<file path="config.mk">
export PLATFORM = asap7
export DESIGN_NAME = gpio_controller
export DESIGN_NICKNAME = d
export VERILOG_FILES = /design/src/rtl/gpio_controller.sv
export SDC_FILE = /design/constraint.sdc
export NUM_CORES = 1
export LEC_CHECK = 0
export BUFFER_PORTS_ARGS = -buffer_cell BUFx2_ASAP7_75t_R
export CAP_MARGIN = 20
export CORE_MARGIN = 1.5
export CORE_UTILIZATION = 40
export CORNER = BC
export DETAILED_ROUTE_END_ITERATION = 6
export PLACE_DENSITY = 0.81
export SYNTH_ARGS = -nofsm -noshare
export SYNTH_HDL_FRONTEND = slang
export SYNTH_SLANG_ARGS = --single-unit
</file>
<file path="constraint.sdc">
# times in ps, capacitances in fF
create_clock -name PCLK -period 240 [get_ports PCLK]
set_input_delay 36 -clock PCLK [delete_from_list [all_inputs] [get_ports PCLK]]
set_output_delay 36 -clock PCLK [all_outputs]
set_load 5 [all_outputs]
</file>
<file path="src/rtl/gpio_controller.sv">
// APB slave with a GPIO direction register (CONTROL) and output data register (DATA).
// Zero-wait-state transfers complete in the first access cycle; byte lanes 0/1 map to storage.
module gpio_controller #(
  parameter int unsigned DATA_WIDTH = 32,
  parameter int unsigned ADDR_WIDTH = 32,
  parameter int unsigned GPIO_WIDTH = 9
) (
  input  logic                  PCLK,
  input  logic                  PRESETn,
  input  logic [ADDR_WIDTH-1:0] PADDR,
  input  logic                  PWRITE,
  input  logic                  PSEL,
  input  logic [DATA_WIDTH-1:0] PWDATA,
  input  logic [3:0]            PSTRB,
  input  logic                  PENABLE,
  output logic [DATA_WIDTH-1:0] PRDATA,
  output logic                  GPIO_PREADY,
  output logic [1:0]            State,
  output logic [GPIO_WIDTH-1:0] GPIO_CONTROL,
  output logic [GPIO_WIDTH-1:0] GPIO_DATA,
  output logic                  PSLVERR
);

  typedef enum logic [1:0] {
    StIdle   = 2'b00,
    StSetup  = 2'b01,
    StAccess = 2'b10
  } apb_state_e;

  apb_state_e            state_q, state_d;
  logic [GPIO_WIDTH-1:0] ctrl_q, ctrl_d;
  logic [GPIO_WIDTH-1:0] data_q, data_d;
  logic [GPIO_WIDTH-1:0] wr_mask;
  logic [GPIO_WIDTH-1:0] rd_reg;
  logic                  addr_valid;
  logic                  sel_ctrl;
  logic                  access;
  logic                  err;
  logic                  wr_en;
  logic                  unused_bits;

  assign unused_bits = ^{PWDATA[DATA_WIDTH-1:GPIO_WIDTH], PSTRB[3:2]};

  always_comb begin
    state_d = StIdle;
    if (PSEL) begin
      state_d = PENABLE ? StAccess : StSetup;
    end
    // The unused 11 encoding falls back to IDLE for one cycle.
    if (!(state_q inside {StIdle, StSetup, StAccess})) begin
      state_d = StIdle;
    end
  end

  assign addr_valid = (PADDR[ADDR_WIDTH-1:2] == '0) && !PADDR[1];
  assign sel_ctrl   = PADDR[0];
  // Only the first access cycle completes; reset suppresses every response.
  assign access     = !PRESETn && PSEL && PENABLE && (state_q == StSetup);
  assign err        = !addr_valid || (PWRITE && (PSTRB[1:0] == 2'b00));
  assign wr_en      = access && PWRITE && !err;

  always_comb begin
    wr_mask = '0;
    for (int i = 0; i < int'(GPIO_WIDTH); i++) begin
      wr_mask[i] = (i < 8) ? PSTRB[0] : PSTRB[1];
    end
  end

  always_comb begin
    ctrl_d = ctrl_q;
    data_d = data_q;
    if (wr_en) begin
      if (sel_ctrl) begin
        ctrl_d = (ctrl_q & ~wr_mask) | (PWDATA[GPIO_WIDTH-1:0] & wr_mask);
      end else begin
        data_d = (data_q & ~wr_mask) | (PWDATA[GPIO_WIDTH-1:0] & wr_mask);
      end
    end
  end

  always_ff @(posedge PCLK) begin
    if (PRESETn) begin
      state_q <= StIdle;
      ctrl_q  <= '0;
      data_q  <= '0;
    end else begin
      state_q <= state_d;
      ctrl_q  <= ctrl_d;
      data_q  <= data_d;
    end
  end

  always_comb begin
    rd_reg = '0;
    if (access && !PWRITE && !err) begin
      rd_reg = sel_ctrl ? ctrl_q : data_q;
    end
  end

  assign PRDATA       = {{(DATA_WIDTH - GPIO_WIDTH){1'b0}}, rd_reg};
  assign GPIO_PREADY  = access;
  assign PSLVERR      = access && err;
  assign State        = state_q;
  assign GPIO_CONTROL = ctrl_q;
  assign GPIO_DATA    = data_q;

endmodule

</file>
==> flow_results.org, run 1 <==
** Outcome
- Result of the run :: finished clean

** Critical path
- STA classifies the critical path startpoint as an input pin.
- The worst setup path is captured at a primary output.
- Critical path origin :: PADDR[12]
- At the worst endpoint, the arrival time is 199 ps.
- The signal on the critical path passes through BUFx2 > OR4x1 > OR5x1 > NOR3x1 > AND4x2 > OA211x2 > BUFx2.
- RR Endpoint :: GPIO_CONTROL[6]$_SDFFE_PP0P_
- Setup slack of the most critical reg-to-reg path :: 48 ps
- CP Max Fanout :: 5
- Depth of the most critical reg-to-reg path :: 6
- Beginning of the worst register-to-register path :: State[0]$_SDFF_PP0_
- Required time of the worst setup path :: 204 ps
- Cell with the biggest individual delay on the critical path :: AND4x2_ASAP7_75t_R
- In this design, the stage delay of the slowest critical-path cell is 33 ps.
- Worst Path Class, Setup :: input pin to primary output
- Most prevalent standard cell on the critical path :: BUFx2_ASAP7_75t_R

** Power
- Static leakage :: 15.9 nW
- Across the VDD grid, the largest voltage drop is 2.03 mV.
- Power Density :: 9430 nW/um^2

** STA
- Layout Skew :: 1.82 ps
- Final period utilization :: 97.8%
- The number of pins exceeding their max-slew limit in the final report came to 0.
- Fin Hold WS :: 22.4 ps
- The total count of hold-check failures in the final report was 0.
- Tightest Pin Transition :: 73.7 ps
- Final setup violation count :: 0
- Final setup margin :: 5.28 ps
- Based on the critical path, the design can be clocked at up to 4260 MHz.
- RSZ-0062 raised after global routing :: no
- Time the worst path needs with I/O delays and setup :: 235 ps
- Headroom to the max-slew limit came out at 77.0%.

** Detailed routing
- Final routed wire length divided by cell count :: 1.85 um
- Dividing the detail-routed via count by the number of cells gives 5.98.
- Routed WL :: 545 um
- The count of nets left with antenna violations once routing finished came out at 0.
- After the first detailed-routing iteration, the DRC count stood at 29.
- # DRC :: 0
- For this run, the detailed router's first-pass iteration total came to 2.
- Vias after detailed routing :: 1,764

** Logic synthesis
- Synth unique cells :: 25
- In this run the mean area of a mapped cell was 0.116 um^2.
- Synthesis handed over a netlist of 164 instances.
- In this run the cell area of the synthesized design comes to 19.0 um^2.
- #FFs+latches synth :: 20
- Share of synthesized area occupied by flip-flops and latches :: 30.6%
- For this run, the number of Yosys warnings is 1.

** GRT
- Global routing used 6.57% of the available tracks across all layers.
- Entering global routing, the biggest net connects 27 pins.
- The number of global-route vias before repair was 1,780.
- Global routing finished with a remaining overflow of 0.
- The first global-routing pass estimated 825 um of wire.

** Clocking
- After clock tree synthesis, the clock-pin slew on the worst setup and hold paths is 26 ps.
- CTS built an H-tree with a depth of 1.
- Clock latency on the worst-skew pair, taken at its later pin, is 34 ps.
- CTS Buffer Depth :: 2
- Postcts setup bufs :: 0
- The tree is rooted in a BUFx2_ASAP7_75t_R.
- Buffers inserted during clock tree synthesis total 3.
- CTS tree :: built
- TritonCTS Sinks :: 20

** Finish
- The number of antenna diodes in the final layout is 0.
- The library cell used most frequently in the layout, excluding fill and tap cells, is BUFx2_ASAP7_75t_R.
- After routing the design area is 25.9 um^2.
- The area growth from synthesis to layout is 36.1%.
- Most frequent cells in the layout :: 81 x BUFx2_ASAP7_75t_R, 25 x INVx1_ASAP7_75t_R, 23 x TIELOx1_ASAP7_75t_R, 20 x DFFHQNx1_ASAP7_75t_R, 19 x OA211x2_ASAP7_75t_R
- In the final design database the tool counted 319 nets.
- In the final layout, the share of cells above drive strength 1 is 53.1%.

** Floorplanning
- Number of I/O pins :: 127
- The floorplan step defined a core boundary enclosing 46.3 um^2.
- Die area :: 98.0 um^2
- Die outline width :: 9.90 um
- Initial standard-cell utilization of the core :: 41.1%
- Measured along the y axis, the die boundary spans 9.90 um.
- Number of cell rows :: 25

** Placed design
- At the end of routability-driven placement, the weighted congestion stood at 0.514.
- Worst slack at placement :: -6.90 ps
- In this run the cell area measured after placement is 25.5 um^2.
- IO Port Bufs :: 78
- The HPWL after detailed placement is 445 um.

** Min path
- Kind of path behind the tightest hold check :: input pin to flop
- For hold timing, the worst endpoint is GPIO_CONTROL[8]$_SDFFE_PP0P_.
- Along the worst hold path, the cell count comes to 3.
- The startpoint identified for the worst hold timing path is PRESETn.

** Flow run
- Across the run, the number of max-cap violations was 0.
worst max-delay path: cells and delay by family:
family / cells / cell delay [ps]
and+or+nand+nor: 4 / 109
buffers and inverters: 2 / 30
AOI/OAI and AO/OA: 1 / 21
registers in the layout, indices dropped and copies added (netlist names):
name,count
GPIO_CONTROL,9
GPIO_DATA,9
State,2
worst max-delay path by stage:
stage,slack [ps],endpoint
global route,0.4,PRDATA[0]
detailed placement,-7,PRDATA[5]
global placement,-7,PRDATA[5]
floorplan,20,PRDATA[0]
CTS,0.7,PRDATA[5]
finish,5,PRDATA[4]
cells by family (layout without fill, tap and decap cells):
| group | after synthesis | count (layout) | share of synthesized area [%] |
|---|---|---|---|
| AO/OA/AOI/OAI | 47 | 47 | 28.5 |
| buffers and inverters | 53 | 111 | 16.5 |
| AND/OR/NAND/NOR | 43 | 44 | 24.2 |
| other | 1 | 23 | 0.230 |
| flip-flops | 20 | 20 | 30.6 |
Yosys cell counts:
library cell / count / share of area (%)
AND5x2_ASAP7_75t_R: 2 / 3.1
OR3x1_ASAP7_75t_R: 1 / 0.46
DFFHQNx1_ASAP7_75t_R: 20 / 31
AO22x1_ASAP7_75t_R: 8 / 5.5
OR4x1_ASAP7_75t_R: 4 / 2.1
AOI211x1_ASAP7_75t_R: 3 / 2.8
AND4x1_ASAP7_75t_R: 1 / 0.54
INVx1_ASAP7_75t_R: 25 / 5.7
AND3x1_ASAP7_75t_R: 3 / 1.4
TIELOx1_ASAP7_75t_R: 1 / 0.23
NOR3x1_ASAP7_75t_R: 1 / 0.84
BUFx2_ASAP7_75t_R: 28 / 11
OR3x2_ASAP7_75t_R: 1 / 0.54
OA21x2_ASAP7_75t_R: 8 / 4.3
NAND3x1_ASAP7_75t_R: 1 / 0.84
NAND2x1_ASAP7_75t_R: 10 / 4.6
NOR2x2_ASAP7_75t_R: 1 / 0.77
AOI21x1_ASAP7_75t_R: 1 / 0.61
AND2x2_ASAP7_75t_R: 10 / 4.6
OR5x1_ASAP7_75t_R: 3 / 1.8
OR2x2_ASAP7_75t_R: 2 / 0.92
AO21x1_ASAP7_75t_R: 8 / 3.7
AND5x1_ASAP7_75t_R: 2 / 1.2
NOR2x1_ASAP7_75t_R: 1 / 0.46
OA211x2_ASAP7_75t_R: 19 / 12
metrics by stage:
step                power [mW]  setup TNS [ps]  cells  utilization, %
finish                   0.244               0    295            56.0
global route             0.249               0    295            56.0
CTS                      0.244               0    295            56.0
detailed placement       0.180           -60.4    290            55.0
global placement         0.180           -64.6    290            55.0
floorplan                0.168               0    186               -
where the power goes:
| part | total [mW] | leakage, nW | internal, mW | switching [mW] |
|---|---|---|---|---|
| combinational | 0.0502 | 12.4 | 0.0198 | 0.0304 |
| clock | 0.0685 | 0.217 | 0.0271 | 0.0415 |
| sequential | 0.126 | 3.30 | 0.125 | 0.000504 |
| total | 0.244 | 15.9 | 0.172 | 0.0724 |
repair_timing:
action / 4_1_cts / 5_1_grt
hold buffers: 0 / 0
endpoints found under the setup margin: 9 / 9
cloned: 1 / 0
pin swaps: 4 / 3
gates resized for setup: 1 / 0
final cells by class:
class | count | area (um^2)
Tap cell | 50 | 1.46
Tie cell | 23 | 1.01
Multi-Input combinational cell | 91 | 10.1
Clock buffer | 4 | 0.335
Fill cell | 302 | 20.4
Sequential cell | 20 | 5.83
Timing Repair Buffer | 82 | 6.04
Inverter | 25 | 1.09
per-layer routing:
layer / global-route usage, % / wire, um
M3: 12.5 / 237
M5: 4.00 / 47
M2: 11.7 / 185
M4: 4.19 / 74
M7: 0 / 0
M6: 0 / 0
Note: power is estimated with default switching activity, not from simulation.
==> run 2: changes to the inputs <==
--- a/config.mk
+++ b/config.mk
@@ -12,6 +12,8 @@
 export CORNER = BC
 export DETAILED_ROUTE_END_ITERATION = 6
 export PLACE_DENSITY = 0.81
+export REMOVE_ABC_BUFFERS = 1
+export SLEW_MARGIN = 30
 export SYNTH_ARGS = -nofsm -noshare
 export SYNTH_HDL_FRONTEND = slang
 export SYNTH_SLANG_ARGS = --single-unit
==> run 2 against run 1 <==
  * Die area is the same
  * Non-clock buffer count unchanged
  * Worst hold slack got worse by 0.32 ps
  * Critical path type unchanged
  * Largest cell class unchanged
==> flow_results.org, run 2 (synthesized netlist as in run 1, its figures left out) <==
** Detailed routing
- Number of design-rule violations left by the first detailed-router iteration :: 32 (was 29)
- TritonRoute pass-1 iters :: 2 (unchanged)
- # DRC :: 0 (unchanged)
- The routed wirelength normalized by instance count was 1.80 um (was 1.85 um).
- Routed WL :: 530 um (was 545 um)
- Vias after detailed routing :: 1,718 (was 1,764)
- Antenna viol nets, final :: 0 (unchanged)
- The detail-routed via count per cell was 5.82 (was 5.98).

** Power
- The combinational share of power is 21.1% (was 20.5%).
- Net switching power of the design :: 72.4 uW (about the same)
- Static leakage :: 16.1 nW (was 15.9 nW)
- The proportion of total power due to net switching came to 30.6% (was 29.6%).
- Relative contribution of the clock network to total power :: 25.8% (was 28.0%)
- Int Pwr :: 164 uW (was 172 uW)
- Peak supply drop :: 2.40 mV (was 2.03 mV)
- Flop pwr share :: 53.1% (was 51.4%)
- The power density over the cells was 9120 nW/um^2 (was 9430 nW/um^2).

** STA
- The post-route minimum period came to 231 ps (was 235 ps).
- Tightest Pin Transition :: 73.4 ps (was 73.7 ps)
- Worst-case headroom to the max-slew limit :: 77.0% (about the same)
- RSZ-0062 raised after global routing: no (unchanged).
- The total count of hold-check failures in the final report was 0 (unchanged).
- Final period utilization :: 96.5% (was 97.8%)
- The final setup skew came to 2.67 ps (was 1.82 ps).
- The number of pins exceeding their max-slew limit in the final report is 0 (unchanged).
- The number of endpoints failing setup at the final stage was 0 (unchanged).
- The upper clock frequency limit was 4320 MHz (was 4260 MHz).

** Min path
- The launch instance of the worst min-delay path was PRESETn (unchanged).
- The class of the tightest hold or removal check is input pin to flop (unchanged).
- Count of cells along the worst hold path :: 3 (unchanged)

** GRT
- The number of global-route vias before repair came to 1,790 (was 1,780).
- The pin count of the biggest net entering global routing came to 27 (unchanged).
- The remaining global-route overflow is 0 (unchanged).
- The aggregate global-route resource usage came to 6.44% (was 6.57%).
- The wire length of the first global-routing pass came to 812 um (was 825 um).

** Finish
- The final net count is 319 (unchanged).
- Most frequent cells in the layout :: 76 x BUFx2_ASAP7_75t_R, 25 x INVx1_ASAP7_75t_R, 23 x TIELOx1_ASAP7_75t_R, 20 x DFFHQNx1_ASAP7_75t_R, 19 x OA211x2_ASAP7_75t_R (was 81 x BUFx2_ASAP7_75t_R, 25 x INVx1_ASAP7_75t_R, 23 x TIELOx1_ASAP7_75t_R, 20 x DFFHQNx1_ASAP7_75t_R, 19 x OA211x2_ASAP7_75t_R)
- The most common cell after layout, fill and taps aside was BUFx2_ASAP7_75t_R (unchanged).
- The share of final-layout standard cells stronger than drive strength 1 is 53.5% (was 53.1%).
- The number of fillers in the final layout came to 286 (was 302).
- Final Util :: 56.1% (was 56.0%)
- Final standard cell area without fillers :: 26.0 um^2 (was 25.9 um^2)
- Number of antenna cells inserted :: 0 (unchanged)
- Syn-to-layout area delta :: 36.3% (was 36.1%)

** Clocking
- Source-to-sink clock delay at the later pin of the worst-skew pair :: 35 ps (was 34 ps)
- TritonCTS Sinks :: 20 (unchanged)
- CTS tree :: built (unchanged)
- CTS Buffer Depth :: 2 (unchanged)
- The deepest level of the CTS H-tree came to 1 (unchanged).
- Postcts setup bufs :: 0 (unchanged)
- Number of buffers created by CTS :: 3 (unchanged)
- Clock Tree Root :: BUFx2_ASAP7_75t_R (unchanged)
- The clock slew seen by the registers of the worst setup and hold paths was 27 ps (was 26 ps).

** Floorplanning
- Die outline height :: 9.90 um (unchanged)
- The floorplan die area is 98.0 um^2 (unchanged).
- Placeable Area :: 46.3 um^2 (unchanged)
- The die outline width was 9.90 um (unchanged).
- Initial standard-cell utilization of the core :: 41.1% (unchanged)
- The total number of placement rows came to 25 (unchanged).
- The number of ports placed on the die boundary was 127 (unchanged).

** Critical path
- The critical path startpoint category is an input pin (unchanged).
- Required time of the worst setup path :: 204 ps (about the same)
- The maximum fanout along the worst path was 5 (unchanged).
- Worst Path Class, Setup :: input pin to primary output (unchanged)
- The cell depth of the worst flop-to-flop path is 6 (unchanged).
- Beginning of the worst register-to-register path :: State[0]$_SDFF_PP0_ (unchanged)
- Setup crit end kind :: primary output (unchanged)
- The arrival time reported for the critical path endpoint was 196 ps (was 199 ps).
- The worst setup path startpoint was PADDR[12] (unchanged).

** Outcome
- Result of the run: finished clean (unchanged).

** Placed design
- Placed cell area :: 25.5 um^2 (unchanged)
- The global placement routability congestion was 0.506 (was 0.514).
- The estimated wirelength of the detail-placed design was 442 um (was 445 um).
- The number of I/O port buffers was 78 (unchanged).

** Flow run
- Max-cap viol count :: 0 (unchanged)
==> run 2: changes by cell type in the layout (fill, tap and decap cells not counted) <==
cell / before / now
AND4x1_ASAP7_75t_R: 1 / 0
BUFx3_ASAP7_75t_R: 4 / 9
AND4x2_ASAP7_75t_R: 1 / 2
BUFx4f_ASAP7_75t_R: 1 / 0
INVx3_ASAP7_75t_R: 0 / 1
BUFx2_ASAP7_75t_R: 81 / 76
==> run 2: power groups by stage <==
stage               Clock [mW]  Sequential, mW  Combinational (mW)
floorplan                    0           0.131              0.0272
global placement             0           0.131              0.0489
detailed placement           0           0.131              0.0494
CTS                     0.0621           0.126              0.0496
global route            0.0651           0.126              0.0523
finish                  0.0611           0.126              0.0500
==> run 2: stage by stage <==
stage	hold slack (ps)	setup slack (ps)	setup TNS, ps	instances	total power [mW]
CTS	21.7	0.884	0	295	0.237
global placement	49.5	-7.41	-64.7	290	0.180
floorplan	46.0	4.32	0	158	0.158
global route	22.3	3.16	0	295	0.243
detailed placement	50.8	-7.93	-65.7	290	0.180
finish	22.1	8.50	0	295	0.237
==> run 2: worst paths after layout <==
path | to | slack, ps
max | PRDATA[1] | 9
max reg2reg | GPIO_CONTROL[3]$_SDFFE_PP0P_ | 54
min | GPIO_CONTROL[8]$_SDFFE_PP0P_ | 22
min reg2reg | State[1]$_SDFF_PP0_ | 51
==> run 2: layer usage <==
| metal | vias to the layer above | GRT usage [%] | routed length [um] |
|---|---|---|---|
| M1 | 694 | - | - |
| M4 | 55 | 3.45 | 66 |
| M3 | 132 | 12.7 | 234 |
| M7 | - | 0 | 0 |
| M2 | 837 | 11.1 | 170 |
| M5 | 0 | 4.55 | 59 |
| M6 | 0 | 0 | 0 |
==> run 2: what timing repair did <==
action | in CTS | in global routing
pin swaps | 1 | 6
hold buffers | 0 | 0
setup endpoints to repair | 9 | 9
cloned | 1 | 0
resized for setup | 7 | 0
==> run 2: cell type report <==
| class | count | area, um^2 | share of cell area [%] |
|---|---|---|---|
| Multi-Input combinational cell | 91 | 10.2 | 39.2 |
| Timing Repair Buffer | 82 | 6.11 | 23.5 |
| Sequential cell | 20 | 5.83 | 22.5 |
| Tap cell | 50 | 1.46 | 5.62 |
| Inverter | 25 | 1.09 | 4.21 |
| Tie cell | 23 | 1.01 | 3.88 |
| Clock buffer | 3 | 0.219 | 0.843 |
| Clock inverter | 1 | 0.0729 | 0.281 |
==> run 2: worst max-delay path: stages <==
cell	delay, ps
BUFx2_ASAP7_75t_R	11
OR4x1_ASAP7_75t_R	25
OR5x1_ASAP7_75t_R	32
NOR3x1_ASAP7_75t_R	17
AND4x2_ASAP7_75t_R	34
OA211x2_ASAP7_75t_R	22
BUFx3_ASAP7_75t_R	17
==> run 3: changes to the inputs <==
--- a/config.mk
+++ b/config.mk
@@ -13,6 +13,7 @@
 export DETAILED_ROUTE_END_ITERATION = 6
 export PLACE_DENSITY = 0.81
 export REMOVE_ABC_BUFFERS = 1
+export SETUP_SLACK_MARGIN = 15.0
 export SLEW_MARGIN = 30
 export SYNTH_ARGS = -nofsm -noshare
 export SYNTH_HDL_FRONTEND = slang
==> run 3 against run 2 <==
  * Sequential power about the same
  * Register-to-register slack hardly changed
  * Die area unchanged
  * Utilization increased by 2.1 points
  * Routed wire length is 1.9% higher
  * Maximum frequency up 1.9%
  * Clock skew about the same
  * Design area is 3.8% higher
  * Setup slack better by 4.4 ps
  * Largest cell class unchanged
  * Highest routed layer unchanged
==> flow_results.org, run 3 (synthesized netlist as in run 1, its figures left out) <==
** Outcome
- Result of the run :: finished clean (unchanged)

** Finish
- Most frequent cells in the layout :: 65 x BUFx2_ASAP7_75t_R, 25 x INVx1_ASAP7_75t_R, 23 x TIELOx1_ASAP7_75t_R, 20 x DFFHQNx1_ASAP7_75t_R, 19 x OA211x2_ASAP7_75t_R (was 76 x BUFx2_ASAP7_75t_R, 25 x INVx1_ASAP7_75t_R, 23 x TIELOx1_ASAP7_75t_R, 20 x DFFHQNx1_ASAP7_75t_R, 19 x OA211x2_ASAP7_75t_R)
- The final net count came to 319 (unchanged).
- The share of final-layout standard cells stronger than drive strength 1 was 53.5% (unchanged).
- Final Util :: 58.2% (was 56.1%)
- Syn-to-layout area delta :: 41.4% (was 36.3%)
- Register Area :: 5.83 um^2 (unchanged)
- The number of fillers in the final layout was 287 (was 286).
- Multi-input combinational cell area :: 10.2 um^2 (unchanged)
- The most common cell after layout, fill and taps aside was BUFx2_ASAP7_75t_R (unchanged).
- The non-filler instance count after layout was 295 (unchanged).
- Number of antenna cells inserted :: 0 (unchanged)

** STA
- Final setup margin :: 12.9 ps (was 8.50 ps)
- Total negative setup slack :: 0 ps (unchanged)
- Worst-case headroom to the max-slew limit :: 77.1% (was 77.0%)
- Final period utilization :: 94.6% (was 96.5%)
- Tightest Pin Transition :: 73.3 ps (was 73.4 ps)
- RSZ-0062 raised after global routing :: yes (was no)
- Layout Skew :: 2.64 ps (was 2.67 ps)
- Final setup violation count :: 0 (unchanged)
- Fin Hold WS :: 22.0 ps (was 22.1 ps)
- The number of pins exceeding their max-slew limit in the final report is 0 (unchanged).
- Final-report hold violation count :: 0 (unchanged)
- Time the worst path needs with I/O delays and setup :: 227 ps (was 231 ps)
- Maximum frequency from static timing analysis :: 4400 MHz (was 4320 MHz)

** Floorplanning
- Placeable Area :: 46.3 um^2 (unchanged)
- The chip height came to 9.90 um (unchanged).
- The number of ports placed on the die boundary was 127 (unchanged).
- The starting density of the core is 41.1% (unchanged).
- The total number of placement rows is 25 (unchanged).
- The die outline width came to 9.90 um (unchanged).
- The floorplan die area came to 98.0 um^2 (unchanged).

** Placed design
- IO Port Bufs :: 78 (unchanged)
- Final HPWL from detailed placement :: 442 um (unchanged)
- The number of cells after detailed placement came to 290 (unchanged).
- Weighted congestion at the end of routability-driven global placement :: 0.506 (unchanged)
- Worst slack at placement :: -7.93 ps (unchanged)

** Detailed routing
- Antenna viol nets, final :: 0 (unchanged)
- The total iterations of the first detailed-routing run was 2 (unchanged).
- Vias after detailed routing :: 1,761 (was 1,718)
- Average via count per standard cell :: 5.97 (was 5.82)
- # DRC :: 0 (unchanged)
- The routed wirelength normalized by instance count came to 1.83 um (was 1.80 um).
- Routed WL :: 540 um (was 530 um)
- Number of design-rule violations left by the first detailed-router iteration :: 33 (was 32)

** Clocking
- The clock network latency to the later pin of the worst-skew pair is 35 ps (about the same).
- Clock-pin slew reported for the worst setup and hold paths after clock tree synthesis :: 27 ps (about the same)
- Number of buffers inserted by hold repair at cts :: 0 (unchanged)
- The deepest level of the CTS H-tree was 1 (unchanged).
- TritonCTS Sinks :: 20 (unchanged)
- CTS Buffer Depth :: 2 (unchanged)
- The CTS buffer count is 3 (unchanged).
- CTS tree :: built (unchanged)
- The cell chosen for the clock root is BUFx2_ASAP7_75t_R (unchanged).

** Power
- The power density over the cells is 8900 nW/um^2 (was 9120 nW/um^2).
- Peak supply drop :: 2.40 mV (about the same)
- The leakage power came to 17.6 nW (was 16.1 nW).

** Critical path
- List of cells traversed by the critical path :: BUFx6f > OR4x1 > OR5x1 > NOR3x1 > AND4x2 > OA211x2 > BUFx6f (was BUFx2 > OR4x1 > OR5x1 > NOR3x1 > AND4x2 > OA211x2 > BUFx3)
- The arrival time reported for the critical path endpoint is 191 ps (was 196 ps).
- The largest stage delay on the critical path came to 33 ps (was 34 ps).
- Required time of the worst setup path :: 204 ps (about the same)
- Setup crit end kind :: primary output (unchanged)
- Cell with the biggest individual delay on the critical path :: AND4x2_ASAP7_75t_R (unchanged)
- Kind of start point of the critical path :: input pin (unchanged)
- CP Max Fanout :: 5 (unchanged)
- The minimum setup slack among reg-to-reg paths came to 53 ps (was 54 ps).
- Worst Path Class, Setup :: input pin to primary output (unchanged)
- Most prevalent standard cell on the critical path :: BUFx6f_ASAP7_75t_R

** GRT
- The wire length of the first global-routing pass came to 828 um (was 812 um).
- Vias in the first global route :: 1,804 (was 1,790)
- The aggregate global-route resource usage is 6.56% (was 6.44%).
- Maximum number of pins on one net before global-route repair :: 27 (unchanged)
- The remaining global-route overflow is 0 (unchanged).

** Flow run
- Max-cap viol count :: 0 (unchanged)

** Min path
- Kind of path behind the tightest hold check :: input pin to flop (unchanged)
-- run 3: cell types whose count changed in the layout (fill, tap and decap cells not counted) --
cell / change
BUFx2_ASAP7_75t_R: -11
BUFx3_ASAP7_75t_R: -3
BUFx6f_ASAP7_75t_R: +14
-- run 3: path summary, 6_finish.rpt --
path                        from                            to  cells after the start
max                    PADDR[31]                     PRDATA[3]                      7
min                      PRESETn  GPIO_CONTROL[8]$_SDFFE_PP0P_                      3
max reg2reg  State[0]$_SDFF_PP0_  GPIO_CONTROL[5]$_SDFFE_PP0P_                      6
min reg2reg  State[0]$_SDFF_PP0_           State[1]$_SDFF_PP0_                      1
-- run 3: critical path, delay by kind of cell --
kind	cells	cell delay [ps]
AND/OR/NAND/NOR	4	107
buffers and inverters	2	23
AO/OA/AOI/OAI	1	23
-- run 3: routing by layer --
layer,global-route usage (%),vias up,routed length [um]
M2,11.3,876,177
M1,-,694,-
M5,4.60,0,59
M4,3.45,55,63
M7,0,-,0
M6,0,0,0
M3,13.0,136,239
-- run 3: timing repair --
item                       4_1_cts  5_1_grt
gates cloned                     1        0
hold endpoints to repair         0        0
pin swaps                       17        6
resized for setup               43        3
setup buffers                    0        0
setup endpoints to repair        9        9
-- run 3: stage by stage --
step	power, mW	cell area [um^2]
CTS	0.239	26.8
global route	0.246	26.9
finish	0.240	26.9
detailed placement	0.180	25.5
floorplan	0.158	18.0
global placement	0.180	25.5
-- run 3: final cells by class --
cell class                      count  area share, %
Timing Repair Buffer               82           26.3
Sequential cell                    20           21.7
Tie cell                           23           3.74
Clock buffer                        3          0.812
Inverter                           25           4.06
Multi-Input combinational cell     91           37.7
Tap cell                           50           5.41
Clock inverter                      1          0.271
-- run 3: power by group --
| group | switching, mW | internal (mW) |
|---|---|---|
| Clock | 0.0418 | 0.0195 |
| Sequential | 0.000495 | 0.125 |
| Combinational | 0.0303 | 0.0223 |
